$ cat config.mk
export PLATFORM = asap7
export DESIGN_NAME = rc4_key_search_ctrl
export DESIGN_NICKNAME = d
export VERILOG_FILES = /design/src/rtl/rc4_key_search_ctrl_pkg.sv /design/src/rtl/rc4_key_search_ctrl_s_port_mux.sv /design/src/rtl/rc4_key_search_ctrl.sv
export SDC_FILE = /design/constraint.sdc
export NUM_CORES = 1
export LEC_CHECK = 0
export ABC_AREA = 1
export ABC_CLOCK_PERIOD_IN_PS = 670
export BUFFER_PORTS_ARGS = -buffer_cell BUFx2_ASAP7_75t_R
export CAP_MARGIN = 20
export CORE_MARGIN = 0.5
export CORE_UTILIZATION = 57
export CORNER = WC
export CTS_CLUSTER_SIZE = 20
export DETAILED_ROUTE_END_ITERATION = 16
export HOLD_SLACK_MARGIN = 12.0
export PLACE_DENSITY = 0.88
export SLEW_MARGIN = 25
export SYNTH_ARGS = -nofsm -noshare
export SYNTH_HDL_FRONTEND = slang
export SYNTH_SLANG_ARGS = --single-unit
export TNS_END_PERCENT = 100
$ cat constraint.sdc
# times in ps, capacitances in fF
create_clock -name clk -period 670 [get_ports clk]
set_clock_uncertainty 20 [all_clocks]
set_input_delay 33.5 -clock clk [delete_from_list [all_inputs] [get_ports clk]]
set_output_delay 33.5 -clock clk [all_outputs]
set_load 2 [all_outputs]
$ cat src/rtl/rc4_key_search_ctrl_pkg.sv
// Shared types for the RC4 key-search controller: FSM states, S-RAM phase
// select and default widths.
package key_search_pkg;

    localparam int unsigned KEY_W_DEF  = 24;
    localparam int unsigned ADDR_W_DEF = 8;
    localparam int unsigned DATA_W_DEF = 8;

    typedef enum logic [3:0] {
        S_IDLE,
        S_INIT_GO,
        S_INIT_WAIT,
        S_KSA_GO,
        S_KSA_WAIT,
        S_DEC_GO,
        S_DEC_WAIT,
        S_NEXT_KEY,
        S_FOUND,
        S_EXHAUSTED,
        S_ABORTED
    } state_t;

    typedef enum logic [1:0] {
        PH_NONE,
        PH_INIT,
        PH_KSA,
        PH_DEC
    } phase_t;

endpackage

$ cat src/rtl/rc4_key_search_ctrl_s_port_mux.sv
// Combinational 3:1 mux handing the single S-RAM port to the active phase
// engine; with no phase selected the port is idle and cannot write.
module s_port_mux
    import key_search_pkg::*;
#(
    parameter int unsigned ADDR_W = ADDR_W_DEF,
    parameter int unsigned DATA_W = DATA_W_DEF
) (
    input  phase_t            phase,
    input  logic [ADDR_W-1:0] init_addr,
    input  logic [DATA_W-1:0] init_data,
    input  logic              init_wren,
    input  logic [ADDR_W-1:0] ksa_addr,
    input  logic [DATA_W-1:0] ksa_data,
    input  logic              ksa_wren,
    input  logic [ADDR_W-1:0] dec_addr,
    input  logic [DATA_W-1:0] dec_data,
    input  logic              dec_wren,
    output logic [ADDR_W-1:0] s_addr,
    output logic [DATA_W-1:0] s_data,
    output logic              s_wren
);

    always_comb begin
        s_addr = '0;
        s_data = '0;
        s_wren = 1'b0;
        case (phase)
            PH_INIT: begin
                s_addr = init_addr;
                s_data = init_data;
                s_wren = init_wren;
            end
            PH_KSA: begin
                s_addr = ksa_addr;
                s_data = ksa_data;
                s_wren = ksa_wren;
            end
            PH_DEC: begin
                s_addr = dec_addr;
                s_data = dec_data;
                s_wren = dec_wren;
            end
            default: begin
                s_addr = '0;
                s_data = '0;
                s_wren = 1'b0;
            end
        endcase
    end

endmodule

$ cat src/rtl/rc4_key_search_ctrl.sv
// RC4 brute-force key-search sequencer: walks KEY_START..KEY_LIMIT by KEY_STRIDE,
// running init/KSA/decrypt engines per key. KEY_SEARCH_PERF_EN adds perf counters.
module rc4_key_search_ctrl
    import key_search_pkg::*;
#(
    parameter int unsigned       KEY_W      = KEY_W_DEF,
    parameter int unsigned       ADDR_W     = ADDR_W_DEF,
    parameter int unsigned       DATA_W     = DATA_W_DEF,
    parameter logic [KEY_W-1:0]  KEY_START  = '0,
    parameter logic [KEY_W-1:0]  KEY_LIMIT  = KEY_W'(24'h3FFFFF),
    parameter int unsigned       KEY_STRIDE = 1
) (
    input  logic              clk,
    input  logic              reset,
    input  logic              go,
    input  logic              stop,
    output logic              init_start,
    output logic              ksa_start,
    output logic              dec_start,
    input  logic              init_done,
    input  logic              ksa_done,
    input  logic              dec_done,
    input  logic              dec_valid,
    input  logic [ADDR_W-1:0] init_addr,
    input  logic [DATA_W-1:0] init_data,
    input  logic              init_wren,
    input  logic [ADDR_W-1:0] ksa_addr,
    input  logic [DATA_W-1:0] ksa_data,
    input  logic              ksa_wren,
    input  logic [ADDR_W-1:0] dec_addr,
    input  logic [DATA_W-1:0] dec_data,
    input  logic              dec_wren,
    output logic [ADDR_W-1:0] s_addr,
    output logic [DATA_W-1:0] s_data,
    output logic              s_wren,
    output logic [KEY_W-1:0]  secret_key,
    output logic              busy,
    output logic              found,
    output logic              exhausted,
    output logic              aborted
`ifdef KEY_SEARCH_PERF_EN
    ,
    output logic [31:0]       cycle_count,
    output logic [KEY_W-1:0]  keys_tried
`endif
);

    localparam logic [KEY_W:0] STRIDE_EXT        = (KEY_W+1)'(KEY_STRIDE);
    localparam logic           START_ABOVE_LIMIT = (KEY_START > KEY_LIMIT);

    state_t          state;
    phase_t          phase;
    logic            valid_lat;
    logic            stop_pend;
    logic [KEY_W:0]  next_key;
    logic            next_over;

    // The extra top bit catches wrap-around when the stride crosses 2**KEY_W.
    assign next_key  = {1'b0, secret_key} + STRIDE_EXT;
    assign next_over = next_key[KEY_W] | (next_key[KEY_W-1:0] > KEY_LIMIT);

    always_ff @(posedge clk) begin
        if (reset) begin
            state      <= S_IDLE;
            secret_key <= KEY_START;
            init_start <= 1'b0;
            ksa_start  <= 1'b0;
            dec_start  <= 1'b0;
            busy       <= 1'b0;
            found      <= 1'b0;
            exhausted  <= 1'b0;
            aborted    <= 1'b0;
            valid_lat  <= 1'b0;
            stop_pend  <= 1'b0;
        end else begin
            init_start <= 1'b0;
            ksa_start  <= 1'b0;
            dec_start  <= 1'b0;
            if (busy && stop) begin
                stop_pend <= 1'b1;
            end
            case (state)
                S_IDLE: begin
                    if (go) begin
                        secret_key <= KEY_START;
                        found      <= 1'b0;
                        exhausted  <= 1'b0;
                        aborted    <= 1'b0;
                        valid_lat  <= 1'b0;
                        stop_pend  <= 1'b0;
                        if (START_ABOVE_LIMIT) begin
                            state     <= S_EXHAUSTED;
                            exhausted <= 1'b1;
                        end else begin
                            state      <= S_INIT_GO;
                            init_start <= 1'b1;
                            busy       <= 1'b1;
                        end
                    end
                end
                S_INIT_GO: state <= S_INIT_WAIT;
                S_INIT_WAIT: begin
                    if (init_done) begin
                        state     <= S_KSA_GO;
                        ksa_start <= 1'b1;
                    end
                end
                S_KSA_GO: state <= S_KSA_WAIT;
                S_KSA_WAIT: begin
                    if (ksa_done) begin
                        state     <= S_DEC_GO;
                        dec_start <= 1'b1;
                    end
                end
                S_DEC_GO: state <= S_DEC_WAIT;
                S_DEC_WAIT: begin
                    if (dec_done) begin
                        valid_lat <= dec_valid;
                        state     <= S_NEXT_KEY;
                    end
                end
                S_NEXT_KEY: begin
                    // A hit outranks a pending stop so a winning key is never lost.
                    if (valid_lat) begin
                        state <= S_FOUND;
                        found <= 1'b1;
                        busy  <= 1'b0;
                    end else if (stop_pend) begin
                        state   <= S_ABORTED;
                        aborted <= 1'b1;
                        busy    <= 1'b0;
                    end else if (next_over) begin
                        state     <= S_EXHAUSTED;
                        exhausted <= 1'b1;
                        busy      <= 1'b0;
                    end else begin
                        secret_key <= next_key[KEY_W-1:0];
                        state      <= S_INIT_GO;
                        init_start <= 1'b1;
                    end
                end
                default: state <= state;
            endcase
        end
    end

    always_comb begin
        phase = PH_NONE;
        case (state)
            S_INIT_GO, S_INIT_WAIT: phase = PH_INIT;
            S_KSA_GO,  S_KSA_WAIT:  phase = PH_KSA;
            S_DEC_GO,  S_DEC_WAIT:  phase = PH_DEC;
            default:                phase = PH_NONE;
        endcase
    end

    s_port_mux #(
        .ADDR_W (ADDR_W),
        .DATA_W (DATA_W)
    ) u_s_port_mux (
        .phase     (phase),
        .init_addr (init_addr),
        .init_data (init_data),
        .init_wren (init_wren),
        .ksa_addr  (ksa_addr),
        .ksa_data  (ksa_data),
        .ksa_wren  (ksa_wren),
        .dec_addr  (dec_addr),
        .dec_data  (dec_data),
        .dec_wren  (dec_wren),
        .s_addr    (s_addr),
        .s_data    (s_data),
        .s_wren    (s_wren)
    );

`ifdef KEY_SEARCH_PERF_EN
    always_ff @(posedge clk) begin
        if (reset) begin
            cycle_count <= '0;
            keys_tried  <= '0;
        end else if (state == S_IDLE && go) begin
            cycle_count <= '0;
            keys_tried  <= '0;
        end else begin
            if (busy && cycle_count != '1) begin
                cycle_count <= cycle_count + 32'd1;
            end
            if (state == S_NEXT_KEY) begin
                keys_tried <= keys_tried + KEY_W'(1);
            end
        end
    end
`endif

endmodule

==> results of run 1 <==
==> cells in the mapped netlist (12+ instances only) <==
cell      count
NAND3x1      12
AOI21x1      26
DFFHQNx1     37
INVx1        69
NAND2x1      39
OAI21x1      18
NOR2x1       62
OR3x1        25
OA21x2       13
AND3x1       49
==> metrics by stage <==
stage          setup WS, ps  power, uW
6_report               67.7        204
5_1_grt                39.3        211
4_1_cts                69.8        204
3_5_place_dp            142        181
3_3_place_gp            153        179
2_1_floorplan           199        157
==> how the worst max path moves through the flow <==
stage,startpoint,cells after the start,slack (ps),end
final,state[3],8,68,s_data[3]
after global placement,secret_key[0],9,153,secret_key[5]
after global routing,state[3],8,39,s_addr[5]
after floorplan,state[3],9,199,s_addr[5]
after detailed placement,secret_key[7],9,142,secret_key[5]
after CTS,state[3],8,70,s_addr[1]
==> state kept, by name, indices dropped and copies added, names as in the netlist <==
name	flops
busy	1
ksa_start	1
init_start	1
exhausted	1
state	4
dec_start	1
stop_pend	1
aborted	1
valid_lat	1
found	1
secret_key	24
==> worst max-delay path, delay by kind of cell (launching register included) <==
| family | cells | cell delay (ps) |
|---|---|---|
| buffers and inverters | 3 | 89 |
| and+or+nand+nor | 4 | 156 |
| DFF | 1 | 112 |
| AOI/OAI and AO/OA | 1 | 111 |
==> metal layers <==
layer,share of wire [%],up-vias
M7,0,-
M6,0,0
M5,5.1,0
M4,12,80
M3,48,267
M2,35,1887
M1,-,1530
==> layout by cell type, fill, tap and decap left out <==
master and instances:
BUFx2 127, INVx1 69, NOR2x1 62, AND3x1 49, NAND2x1 39, DFFHQNx1 37
AOI21x1 26, OR3x1 25, OAI21x1 18, OA21x2 13, NAND3x1 12, AND2x2 10
NOR2x2 10, AO21x1 9, INVx2 4, XOR2x2 4, NOR3x1 3, NAND2x2 2
OR2x2 1, AND5x1 1, AND4x1 1, BUFx4f 1, BUFx3 1, BUFx6f 1
==> kinds of logic (layout without fill, tap and decap cells) <==
kind of cell,after synthesis,after routing,share of synthesized area (%)
AO/OA/AOI/OAI,66,66,16.5
XOR/XNOR,4,4,1.46
buffers and inverters,89,203,10.5
flip-flops,37,37,24.6
AND/OR/NAND/NOR,215,215,47.0
==> power by group <==
group	internal [uW]	switching (uW)
Sequential	61.0	5.75
Combinational	44.0	67.4
Clock	9.21	16.0
Total	114	89.1
==> cell type report <==
type	instances	area [sq um]
Clock buffer	7	0.554
Fill cell	405	21.1
Inverter	73	3.25
Multi-Input combinational cell	285	28.5
Sequential cell	37	10.8
Tap cell	64	1.87
Timing Repair Buffer	123	9.05
==> timing repair <==
item | in CTS | in global routing
setup endpoints to repair | 0 | 0
gates resized for setup | 0 | 0
hold endpoints to repair | 19 | 1
hold buffers | 10 | 1
==> qor.txt, run 1 <==
outcome -> completed
Ant. Diodes -> 0
Global Route M3 Usage -> 23.5%
largest net degree at the start of global routing -> 25
CP arrival -> 549 ps
# port buffers -> 106
most frequent cell on the critical path -> NOR2x1
syn_area_per_cell -> 0.107 sq um
relative slew slack -> 34.6%
Post-synth ARST share -> 0%
GPL Wtd Cong -> 0.560
Ys Warns -> 1
Worst Tran Pin Value -> 209 ps
Post-CTS Setup Inserts -> 0
Yosys reg bits -> 37
Max Buffers Root-to-Sink -> 2
post-route cell area -> 54.0 sq um
static leakage power -> 0.672 uW
RR Startpoint -> secret_key[7]
Nets -> 584
critical path peak fanout -> 18
worst vdd ir -> 1.56 mV
CTS Sinks -> 37
total CTS buffers -> 5
Gate Count Post-Synth -> 411
Final Util -> 72.0%
MaxCap Viol Count -> 0
Critical Path Slowest Stage Cell -> DFFHQNx1
Cells after DPL -> 571
layout cell share with drive strength beyond 1 -> 33.1%
Post-route DRC -> 0
Fin. Hold Viols -> 0
syn nets -> 470
minimum clock period -> 602 ps
reg2reg end -> secret_key[17]
via-per-instance ratio -> 6.39
max incr delay on CP -> 112 ps
# setup viols final -> 0
Synth top area share -> 24.6%
CP required -> 617 ps
Final Instance Count excl. Fillers -> 589
M4 usage -> 3.57%
die width -> 9.78 um
Clock Tree Root -> BUFx2
synth top area cells -> DFFHQNx1, NOR2x1, AND3x1
routing usage on M2 -> 26.7%
DRT Pass-1 Iters -> 5
Worst Setup End Kind -> output port
setup TNS -> 0 ps
Worst R2R Path Depth -> 9
Final Cycle Share -> 89.9%
number of placement rows -> 32
Clk Latency, worst-skew pair -> 79 ps
M3 WL post-DR -> 440 um
Mapped Area -> 43.9 sq um
Top FF cell, synth -> DFFHQNx1
DP Area -> 52.7 sq um
initial core utilization -> 58.5%
Placeable Area -> 75.1 sq um
post-route ant nets -> 0
first-pass GRT wire length -> 1.53 mm
drt wl/cell -> 1.57 um
DRT iter0 DRCs -> 65
unrepaired setup endpoints after global routing -> no
Overflow after GRT -> 0
Die ar. -> 95.6 sq um
CP cell instances -> INVx2, NOR2x1, INVx1, NOR2x1, AO21x1, AND3x1, OR3x1, BUFx2
Min Hold Slack -> 21.4 ps
area leader, netlist -> DFFHQNx1
hpwl dp -> 716 um
critical path startpoint category -> flop
power per cell area -> 3780 nW/um^2
worst setup path category -> flop to output port
Hold Crit Class -> primary input to flop
busiest grt layer -> M2
sequential fraction of the synthesis area -> 24.6%
Clock Pin Slew Worst Setup and Hold Paths -> 49 ps
Total GRT Usage -> 12.0%
M4 wire length -> 115 um
Unique masters post-synth -> 23
Hold EP -> secret_key[11]
H-tree depth -> 2
vias post-DR -> 3,764
area grow syn2layout -> 23.0%
WL M2 -> 321 um
Slew Viols, Final -> 0
Worst Hold Launch -> reset
number of global-route vias before repair -> 3,555
Hold Path Depth -> 3
Max Freq -> 1.66 GHz
# IOs -> 107
chip height -> 9.78 um
CTS tree -> built
R2R Setup Slk -> 123 ps
Post-Route WL -> 924 um
Note: power is estimated with default switching activity, not from simulation.
==> run 2: changes to the inputs <==
- CORE_ASPECT_RATIO: unset -> 1.5
==> qor.txt, run 2 (same netlist as run 1, synthesis figures left out) <==
Overflow after GRT -> 0 (unchanged)
first-pass GRT wire length -> 1.56 mm (+2.2%)
Post-Route WL -> 949 um (+2.7%)
RR Startpoint -> secret_key[1]
outcome -> completed
WL M2 -> 288 um (-10%)
Final Cycle Share -> 90.0% (+0.13 points)
Max Freq -> 1.66 GHz (-0.14%)
initial core utilization -> 58.5% (about the same)
H-tree depth -> 2 (unchanged)
pre-CTS setup slack -> 78.9 ps (-62.8 ps)
Clk Latency, worst-skew pair -> 82 ps (+4 ps)
Die ar. -> 96.0 sq um (+0.39%)
Placeable Area -> 75.1 sq um (about the same)
sw frac -> 43.0% (-0.69 points)
max reg flops -> 24 (unchanged)
NetSw -> 90.7 uW (+1.7%)
Hold Path Depth -> 3 (unchanged)
DRT Pass-1 Iters -> 4 (-1)
Cells after DPL -> 585 (+2.5%)
hpwl dp -> 763 um (+6.5%)
CTS resizes -> 0 (unchanged)
Clock Pin Slew Worst Setup and Hold Paths -> 57 ps (+8 ps)
number of placement rows -> 39 (+22%)
CTS tree -> built
largest net degree at the start of global routing -> 24 (-4.0%)
worst vdd ir -> 1.21 mV (-22%)
Worst Hold Launch -> reset
Int Power -> 120 uW (+4.6%)
worst setup margin -> 66.8 ps (-0.856 ps)
Comb pwr share -> 52.8% (-2.1 points)
critical path startpoint category -> flop
unrepaired setup endpoints after global routing -> no
Top Registers -> secret_key x24, state x4
Hold EP -> secret_key[12]
Total GRT Usage -> 12.5% (+0.52 points)
CP arrival -> 550 ps (about the same)
CTS Sinks -> 37 (unchanged)
Fin. Hold Viols -> 0 (unchanged)
CP required -> 617 ps (about the same)
R2R Setup Slk -> 69 ps (-54 ps)
GPL Wtd Cong -> 0.544 (-2.8%)
commonest non-fill, non-tap cell in the layout -> BUFx2
commonest cells after routing, fill and taps aside -> BUFx2, INVx1, NOR2x1
Clock Tree Root -> BUFx2
Min Hold Slack -> 17.7 ps (-3.78 ps)
area grow syn2layout -> 24.7%
layout cell share with drive strength beyond 1 -> 33.5% (+0.38 points)
via-per-instance ratio -> 6.13 (-4.0%)
Slew Viols, Final -> 0 (unchanged)
register with the most flip-flops -> secret_key
reg2reg end -> secret_key[15]
drt wl/cell -> 1.57 um (-0.18%)
M4 wire length -> 102 um (-11%)
Final Instance Count excl. Fillers -> 606 (+2.9%)
MaxCap Viol Count -> 0 (unchanged)
total CTS buffers -> 5 (unchanged)
power per cell area -> 3850 nW/um^2 (+2.0%)
Ant. Diodes -> 0 (unchanged)
DRT iter0 DRCs -> 62 (-4.6%)
Worst Tran Pin Value -> 212 ps (+2.79 ps)
vias post-DR -> 3,716 (-1.3%)
fillers -> 376 (-7.2%)
clock share of power -> 15.4% (+3.1 points)
Post-route DRC -> 0 (unchanged)
relative slew slack -> 33.7% (-0.87 points)
Hold Crit Class -> primary input to flop
Worst R2R Path Depth -> 10 (+1)
critical path peak fanout -> 18 (unchanged)
# setup viols final -> 0 (unchanged)
M3 WL post-DR -> 535 um (+22%)
Worst Setup End Kind -> output port
static leakage power -> 0.677 uW (+0.71%)
number of global-route vias before repair -> 3,675 (+3.4%)
worst setup path category -> flop to output port
post-route ant nets -> 0 (unchanged)
chip height -> 11.8 um (+20%)
Max Buffers Root-to-Sink -> 2 (unchanged)
# IOs -> 107 (unchanged)
sequential fraction of design power -> 31.7% (-1.1 points)
# port buffers -> 106 (unchanged)
Nets -> 586 (+0.34%)
die width -> 8.17 um (-16%)
setup TNS -> 0 ps (unchanged)
minimum clock period -> 603 ps (+0.856 ps)
total power -> 211 uW (+3.4%)
-- run 2: layout make-up --
cell class                      count  area (sq um)  share of cell area [%]
Sequential cell                    37          10.8                    19.7
Tap cell                           78          2.27                    4.15
Timing Repair Buffer              125          9.13                    16.7
Multi-Input combinational cell    285          28.5                    52.1
Inverter                           73          3.25                    5.94
Clock buffer                        8         0.802                    1.46
-- run 2: how the worst max path moves through the flow --
stage,from,endpoint,depth (start not counted)
5_1_grt,state[3],s_addr[2],8
6_report,state[3],s_addr[2],8
3_5_place_dp,secret_key[1],secret_key[15],10
4_1_cts,state[3],s_data[5],8
3_3_place_gp,secret_key[1],secret_key[12],10
2_1_floorplan,state[3],s_addr[5],9
-- run 2: stage by stage --
stage               utilization (%)  instance area (sq um)
finish                         73.0                   54.8
global route                   73.0                   54.8
CTS                            72.9                   54.7
detailed placement             70.6                   53.0
global placement               70.6                   53.0
floorplan                         -                   43.9
-- run 2: timing repair --
action | 4_1_cts | 5_1_grt
hold buffers | 12 | 1
hold endpoints to repair | 20 | 2
setup buffers | 0 | 0
-- run 2: metal layers --
layer | global-route usage [%] | share of wire [%] | up-vias
M6 | 0 | 0 | 0
M1 | - | - | 1535
M3 | 30.4 | 56 | 235
M2 | 22.5 | 30 | 1912
M4 | 3.80 | 11 | 34
M7 | 0 | 0 | -
M5 | 3.07 | 2.4 | 0
-- run 2: power by group through the flow --
stage | registers [uW] | logic, uW | clock network (uW)
2_1_floorplan | 68.6 | 88.4 | 0
3_3_place_gp | 69.0 | 109 | 0
3_5_place_dp | 69.3 | 110 | 0
4_1_cts | 66.9 | 111 | 32.5
5_1_grt | 67.4 | 116 | 34.2
6_report | 66.9 | 111 | 32.6
-- run 2: critical path: stages, from the launching register on --
cell and delay (ps):
DFFHQNx1 117, INVx2 28, NOR2x1 40, INVx1 31, NOR2x1 22, AO21x1 104, AND3x1 69, OR3x1 26
BUFx2 31
==> run 3: changes to the inputs <==
- REMOVE_ABC_BUFFERS: unset -> 1
==> qor.txt, run 3 (same netlist as run 1, synthesis figures left out) <==
worst setup margin -> 69.5 ps (+2.69 ps)
CP cell instances -> INVx2, NOR2x1, INVx1, NOR2x1, AO21x1, AND3x1, OR3x1, BUFx2
drt wl/cell -> 1.54 um (-1.8%)
Ant. Diodes -> 0 (unchanged)
DRT iter0 DRCs -> 30 (-52%)
vias post-DR -> 3,685 (-0.83%)
clock share of power -> 15.5% (about the same)
NetSw -> 90.4 uW (-0.28%)
MaxCap Viol Count -> 0 (unchanged)
initial core utilization -> 58.5% (unchanged)
top routing layer in use -> M5
WL M2 -> 287 um (-0.35%)
pre-CTS setup slack -> 155 ps (+75.7 ps)
Final Instance Count excl. Fillers -> 605 (-0.17%)
Post-route DRC -> 0 (unchanged)
sw frac -> 42.9% (-0.14 points)
CP delay by family, top -> simple AND/OR/NAND/NOR gates
Worst Setup End Kind -> output port
Overflow after GRT -> 0 (unchanged)
layout cell share with drive strength beyond 1 -> 33.4% (-0.13 points)
Die ar. -> 96.0 sq um (unchanged)
Min Hold Slack -> 16.8 ps (-0.845 ps)
Hold Crit Class -> primary input to flop
relative slew slack -> 37.0% (+3.3 points)
Clk Latency, worst-skew pair -> 82 ps (about the same)
CP arrival -> 547 ps (-3 ps)
CTS Hold Buffers Added -> 12 (unchanged)
Cells after DPL -> 585 (unchanged)
first-pass GRT wire length -> 1.54 mm (-1.6%)
Clock Tree Root -> BUFx2
Worst R2R Path Depth -> 9 (-1)
RR Startpoint -> secret_key[7]
chip height -> 11.8 um (unchanged)
Hold Path Depth -> 4 (+1)
Placeable Area -> 75.1 sq um (unchanged)
minimum clock period -> 600 ps (-2.69 ps)
Nets -> 585 (-0.17%)
CTS Sinks -> 37 (unchanged)
CTS tree -> built
outcome -> completed
H-tree depth -> 2 (unchanged)
DRT Pass-1 Iters -> 3 (-1)
worst setup path category -> flop to output port
Worst Hold Launch -> init_done
number of global-route vias before repair -> 3,615 (-1.6%)
Total GRT Usage -> 12.3% (-0.17 points)
post-route cell area -> 54.7 sq um (about the same)
hpwl dp -> 727 um (-4.6%)
# port buffers -> 106 (unchanged)
M4 wire length -> 103 um (+0.98%)
# IOs -> 107 (unchanged)
power per cell area -> 3850 nW/um^2 (about the same)
register with the most flip-flops -> secret_key
unrepaired setup endpoints after global routing -> no
Fin. Hold Viols -> 0 (unchanged)
via-per-instance ratio -> 6.09 (-0.67%)
number of placement rows -> 39 (unchanged)
sequential fraction of design power -> 31.7% (about the same)
Post-CTS Setup Inserts -> 0 (unchanged)
static leakage power -> 0.677 uW (about the same)
Worst Tran Pin Value -> 202 ps (-10.5 ps)
most frequent cell on the critical path -> NOR2x1
Slew Viols, Final -> 0 (unchanged)
Critical Path Slowest Stage Cell -> DFFHQNx1
post-route ant nets -> 0 (unchanged)
area grow syn2layout -> 24.6% (about the same)
total CTS buffers -> 5 (unchanged)
critical path startpoint category -> flop
R2R Setup Slk -> 140 ps (+71 ps)
DP Area -> 53.1 sq um (about the same)
Top Registers -> secret_key x24, state x4
Clock Pin Slew Worst Setup and Hold Paths -> 55 ps (about the same)
Max Buffers Root-to-Sink -> 2 (unchanged)
max reg flops -> 24 (unchanged)
# setup viols final -> 0 (unchanged)
Int Power -> 120 uW (+0.28%)
Post-Route WL -> 930 um (-2.0%)
Hold EP -> ksa_start
largest net degree at the start of global routing -> 25 (+4.2%)
setup TNS -> 0 ps (unchanged)
Max Freq -> 1.67 GHz (+0.45%)
Final Cycle Share -> 89.6% (-0.40 points)
Comb pwr share -> 52.8% (about the same)
M3 WL post-DR -> 510 um (-4.7%)
max incr delay on CP -> 113 ps (-3 ps)
CTS resizes -> 0 (unchanged)
worst vdd ir -> 1.20 mV (-1.3%)
CP required -> 617 ps (about the same)
commonest cells after routing, fill and taps aside -> BUFx2, INVx1, NOR2x1
commonest non-fill, non-tap cell in the layout -> BUFx2
critical path peak fanout -> 18 (unchanged)
die width -> 8.17 um (unchanged)
crit path buf inv count -> 3 (unchanged)
reg2reg end -> secret_key[10]
GPL Wtd Cong -> 0.530 (-2.7%)
==> run 3: cell count changes in the layout (fill, tap and decap cells not counted) <==
cell   before  now
BUFx2     129  127
BUFx5       0    1
==> run 3: power by group through the flow <==
stage,clock (uW),sequential (uW),combinational (uW)
global placement,0,69.1,110
detailed placement,0,69.3,111
floorplan,0,68.6,81.6
global route,34.3,67.4,117
CTS,32.8,67.0,112
finish,32.6,66.9,111
==> run 3: worst max-delay path by stage <==
| stage | slack [ps] | cells past startpoint | end | from |
|---|---|---|---|---|
| after floorplan | 112 | 9 | secret_key[0] | secret_key[1] |
| final | 70 | 8 | s_data[0] | state[3] |
| after global placement | 169 | 9 | secret_key[6] | secret_key[0] |
| after global routing | 38 | 8 | s_addr[4] | state[3] |
| after detailed placement | 155 | 9 | secret_key[18] | secret_key[7] |
| after CTS | 68 | 8 | s_data[0] | state[3] |
==> run 3: final cells by class <==
class | count | area [sq um]
multi-input cells | 285 | 28.5
fillers | 403 | 20.3
flip-flops and latches | 37 | 10.8
repair buffers | 124 | 9.10
inverters | 73 | 3.25
well taps | 78 | 2.27
clock buffers | 8 | 0.802
==> run 3: layer usage <==
| layer | vias up | track usage, % |
|---|---|---|
| M5 | 0 | 3.47 |
| M2 | 1898 | 22.4 |
| M4 | 41 | 3.45 |
| M3 | 213 | 29.7 |
| M7 | - | 0 |
| M6 | 0 | 0 |
| M1 | 1533 | - |
==> run 3: worst reg2reg max path, delay by kind of cell, from the launching register on <==
| kind | cells | stage delay, ps |
|---|---|---|
| compound gates | 2 | 82 |
| buf+inv | 1 | 81 |
| simple gates | 6 | 213 |
| flops | 1 | 112 |
==> run 3: metrics by stage <==
step | power, uW | utilization, %
floorplan | 150 | -
global placement | 179 | 70.7
detailed placement | 180 | 70.7
CTS | 211 | 72.9
global route | 219 | 72.9
finish | 211 | 72.9
